File: src/rtl/wb_regfile.sv
// Writeback stage: selects the ALU or load result, commits it into an
// NREGS x DATA_W register file (register 0 reads as zero), serves two
// combinational read ports and keeps a saturating commit counter.
// Optional macro WB_REGFILE_BYPASS_EN forwards a pending commit to any read
// port addressing the destination register in the same cycle.
module wb_regfile #(
    parameter int DATA_W = 8,
    parameter int NREGS  = 8,
    parameter int ADDR_W = 3,
    parameter int CNT_W  = 16
) (
    input  logic              clk1,
    input  logic              rst,
    input  logic [DATA_W-1:0] alu_in,
    input  logic [DATA_W-1:0] mem_in,
    input  logic              MemToRegmux,
    input  logic              RegWrite,
    input  logic [ADDR_W-1:0] rd,
    input  logic [ADDR_W-1:0] rs1,
    input  logic [ADDR_W-1:0] rs2,
    output logic [DATA_W-1:0] rd1,
    output logic [DATA_W-1:0] rd2,
    output logic [DATA_W-1:0] wb_data,
    output logic [CNT_W-1:0]  wb_count
);

    // The index space is padded to a full power of two so that any index can
    // be looked up; slots that are register 0 or beyond NREGS read as zero.
    localparam int DEPTH = 1 << ADDR_W;

    logic                 in_range;
    logic                 commit;
    logic [DATA_W-1:0]    view [DEPTH];
    logic [CNT_W-1:0]     cnt_reg;
    logic [CNT_W-1:0]     cnt_next;

    assign wb_data = MemToRegmux ? mem_in : alu_in;

    // Range check only exists when the index can name a non-existent register.
    generate
        if (NREGS < DEPTH) begin : g_range_check
            assign in_range = (int'(rd) < NREGS);
        end else begin : g_range_full
            assign in_range = 1'b1;
        end
    endgenerate

    // Gating with rst keeps the read ports at zero during reset even when a
    // forwarded commit would otherwise be visible.
    assign commit = RegWrite && (rd != '0) && in_range && !rst;

    generate
        for (genvar gi = 0; gi < DEPTH; gi++) begin : g_reg
            if (gi == 0 || gi >= NREGS) begin : g_zero
                assign view[gi] = '0;
            end else begin : g_live
                logic [DATA_W-1:0] data_reg;

                // Capture the writeback value when this register is the commit target.
                always_ff @(posedge clk1 or posedge rst) begin
                    if (rst) begin
                        data_reg <= '0;
                    end else if (commit && (rd == ADDR_W'(gi))) begin
                        data_reg <= wb_data;
                    end
                end

                assign view[gi] = data_reg;
            end
        end
    endgenerate

    // Saturating increment: all-ones holds.
    always_comb begin
        cnt_next = cnt_reg;
        if (commit && !(&cnt_reg)) begin
            cnt_next = cnt_reg + 1'b1;
        end
    end

    // Commit counter register.
    always_ff @(posedge clk1 or posedge rst) begin
        if (rst) begin
            cnt_reg <= '0;
        end else begin
            cnt_reg <= cnt_next;
        end
    end

    assign wb_count = cnt_reg;

    // Read ports: stored contents, optionally overridden by a pending commit.
    always_comb begin
        rd1 = view[rs1];
        rd2 = view[rs2];
`ifdef WB_REGFILE_BYPASS_EN
        if (commit && (rs1 == rd)) begin
            rd1 = wb_data;
        end
        if (commit && (rs2 == rd)) begin
            rd2 = wb_data;
        end
`endif
    end

endmodule
File: config.mk
export PLATFORM = ihp-sg13g2
export DESIGN_NAME = wb_regfile
export DESIGN_NICKNAME = d
export VERILOG_FILES = /design/src/rtl/wb_regfile.sv
export SDC_FILE = /design/constraint.sdc
export NUM_CORES = 1
export LEC_CHECK = 0
export ABC_AREA = 1
export BUFFER_PORTS_ARGS = -buffer_cell sg13g2_buf_4
export CAP_MARGIN = 20
export CORE_ASPECT_RATIO = 2
export CORE_MARGIN = 22
export CORE_UTILIZATION = 30
export CTS_BUF_LIST = sg13g2_buf_8
export DETAILED_ROUTE_END_ITERATION = 7
export GPL_TIMING_DRIVEN = 0
export PLACE_DENSITY = 0.52
export REMOVE_ABC_BUFFERS = 1
export SYNTH_ARGS = -nofsm -noshare
export SYNTH_HDL_FRONTEND = slang
export SYNTH_SLANG_ARGS = --single-unit
export TNS_END_PERCENT = 100
File: constraint.sdc
create_clock -name clk1 -period 2.7 [get_ports clk1]
set_clock_uncertainty 0.05 [all_clocks]
set_input_delay 0.54 -clock clk1 [delete_from_list [all_inputs] [get_ports clk1]]
set_output_delay 0.54 -clock clk1 [all_outputs]
set_load 0.01 [all_outputs]
==> flow_metrics.tcl <==
set metrics [dict create \
    nFillCells 1664 \
    yosysMostFrequentCell "nand2_1" \
    final_cells 634 \
    fin_area_sq_um 9040 \
    p_sw_mw 0.678 \
    synth_top_area_cell "dfrbpq_1" \
    io_buffers 68 \
    die_h_um 268 \
    drv_fanout 1 \
    hpwlAfterDp_um 15300 \
    slew_violations 0 \
    die_x_um 156 \
    pwr-share-comb_pct 17.7 \
    synth_area_leaders "dfrbpq_1 (47%), o21ai_1 (9.0%), nand2_1 (8.9%)" \
    drive_above_1_share_pct 15.0 \
    grt_max_degree 17 \
    vias 4084 \
    coreArea_sq_um 24900 \
    netlist_area_sq_um 7540 \
    n_antenna_cell 0 \
    max_cap_viol_count 0 \
    io_pins 69 \
    grt-ovfl-total 0 \
    hold_path.class "reg2reg" \
    synth_ff_type "dfrbpq_1" \
    ant_nets 0 \
    place.gp.congestion 0.538 \
    largest_reg_flops 56 \
    setup_viol 0 \
    outcome "finished with violations" \
    drc 0 \
    clock.fmax_ghz 0.399 \
    synth_top_area_share_pct 46.8 \
    p_leak_nw 1030 \
    ys_seq_area_share_pct 46.8 \
    first_pass_iters 4 \
    critPathArrivalTime_ps 1920 \
    drt-wirelength-per-cell_um 30.7 \
    grt_pass1_wl_um 29200 \
    tightest_slew_ps 1240 \
    critPathLaunchType "primary input" \
    die_area_sq_um 41900 \
    place_inst 606 \
    cts_root_buffer "buf_8" \
    yosys_warnings 1 \
    clk_latency_ps 230 \
    hold_violations 0 \
    syn2layout_area_growth_pct 19.9 \
    power_density_nw_per_um2 346 \
    seqPwrFrac_pct 57.7 \
    ir_worst_vdd_mv 3.72 \
    synthCells 525 \
    period_share_pct 92.9 \
    num-nets-final 657 \
    cts_tree "done" \
    ys_ff_latch 72 \
    relSlewSlack_pct 50.6 \
    cts_num_sinks 72 \
    seq_area_sq_um 3530 \
    avgSynthCellArea_sq_um 14.4 \
    pwr-share-clk_pct 24.6 \
    viasPerCell 6.44 \
    post-place-ws_ps -109 \
    numCtsBuffers 17 \
    multi_input_area_sq_um 3350 \
    layout_min_cycle_time_ps 2510 \
    failed_checks "fanout limit" \
    row_count 59 \
    required_ps 2110 \
    grt_pass1_vias 3966 \
    antenna_found_initial 0 \
    cts_hold_buf 0 \
    rsz0062_at_grt "false" \
    dpl_cell_area_sq_um 8560 \
    worstSetupEndpointType "primary output" \
    start_util_pct 30.2 \
    synth_common_cells "nand2_1 (92), o21ai_1 (75), dfrbpq_1 (72)" \
    tns_ps 0 \
    yosys.cell_types.count 21 \
    track_usage_pct 6.51 \
    p_sw_share_pct 21.7 \
    fin_ws_ps 191 \
    drt_iter0_drc 130 \
    path_class "in2out" \
    path_max_fanout 8 \
    cts.path.max_buffers 2 \
    cts_max_level 4 \
    intPower_mw 2.45 \
    clkTransAtPathRegs_ps 30 \
    n_tap_cell 0 \
    routed_wl_um 19400 \
]
cell families (layout without fill, tap and decap cells):
family / count (synthesis) / after routing / share of synthesized area (%)
flops: 72 / 72 / 46.8
simple gates: 180 / 180 / 19.0
compound gates: 143 / 143 / 18.0
buf+inv: 98 / 207 / 8.91
mux: 24 / 24 / 5.78
xor+xnor: 8 / 8 / 1.54
worst max-delay path: stages:
cell	delay, ps
buf_4	60
buf_1	170
buf_1	200
inv_1	90
buf_1	230
nand2_2	120
buf_1	90
nor2_1	50
nor2_1	40
a22oi_1	170
buf_4	160
worst paths after layout:
path	cells after the start	startpoint	to	slack (ps)
worst max-delay path	11	rs1[1]	rd1[6]	190
worst min-delay path	2	wb_count[3]$_DFFE_PP0P_	wb_count[3]$_DFFE_PP0P_	260
worst max register to register	12	wb_count[0]$_DFFE_PP0P_	wb_count[8]$_DFFE_PP0P_	310
worst min register to register	2	wb_count[3]$_DFFE_PP0P_	wb_count[3]$_DFFE_PP0P_	260
max in group asynchronous	5	rst	g_reg[1].g_live.data_reg[6]$_DFFE_PP0P_	1330
min in group asynchronous	3	rst	wb_count[9]$_DFFE_PP0P_	690
area by class of cell:
class,instances,area share (%)
flip-flops and latches,72,39.0
repair buffers,125,15.6
inverters,57,3.43
clock inverters,8,0.482
clock buffers,17,4.44
multi-input cells,355,37.0
power by group through the flow:
stage,clock network (mW),registers (mW),logic (mW)
3_3_place_gp,0,1.82,0.521
2_1_floorplan,0,1.81,0.308
3_5_place_dp,0,1.82,0.551
4_1_cts,0.789,1.80,0.558
5_1_grt,0.835,1.82,0.618
6_report,0.770,1.80,0.553
through the flow:
stage / total power, mW / util (%) / hold slack, ps
floorplan: 2.11 / - / 243
finish: 3.13 / 36.2 / 265
CTS: 3.15 / 36.1 / 264
global placement: 2.34 / 32.7 / 250
detailed placement: 2.37 / 34.3 / 255
global route: 3.27 / 36.2 / 284
per-layer routing:
metal / wire, um / up-vias / global-route usage (%)
Metal1: - / 2030 / -
Metal2: 10100 / 1923 / 16.8
Metal5: 1 / - / 0
Metal3: 8540 / 129 / 9.96
Metal4: 796 / 2 / 0.0649
cell usage in the layout, fill, tap and decap left out:
| master | Yosys | final |
|---|---|---|
| inv_1 | 57 | 65 |
| xnor2_1 | 5 | 5 |
| nand2_1 | 92 | 90 |
| nor2_1 | 37 | 37 |
| o21ai_1 | 75 | 75 |
| nand2_2 | 2 | 4 |
| dfrbpq_1 | 72 | 72 |
| xor2_1 | 3 | 3 |
| buf_2 | 0 | 1 |
| a21oi_1 | 36 | 36 |
| nand4_1 | 2 | 2 |
| nor3_1 | 3 | 3 |
| nor2_2 | 1 | 1 |
| nand3_1 | 33 | 33 |
| nor3_2 | 3 | 3 |
| nor2b_1 | 5 | 5 |
| a22oi_1 | 32 | 32 |
| mux2_1 | 24 | 24 |
| buf_1 | 36 | 55 |
| buf_8 | 3 | 17 |
| nor4_1 | 2 | 2 |
| buf_4 | 2 | 69 |
what timing repair did:
action,CTS,global route
gates resized for setup,1,2
pin swaps,0,2
setup buffers,0,3
setup endpoints to repair,1,10
Power figures use the tool's default switching activity.
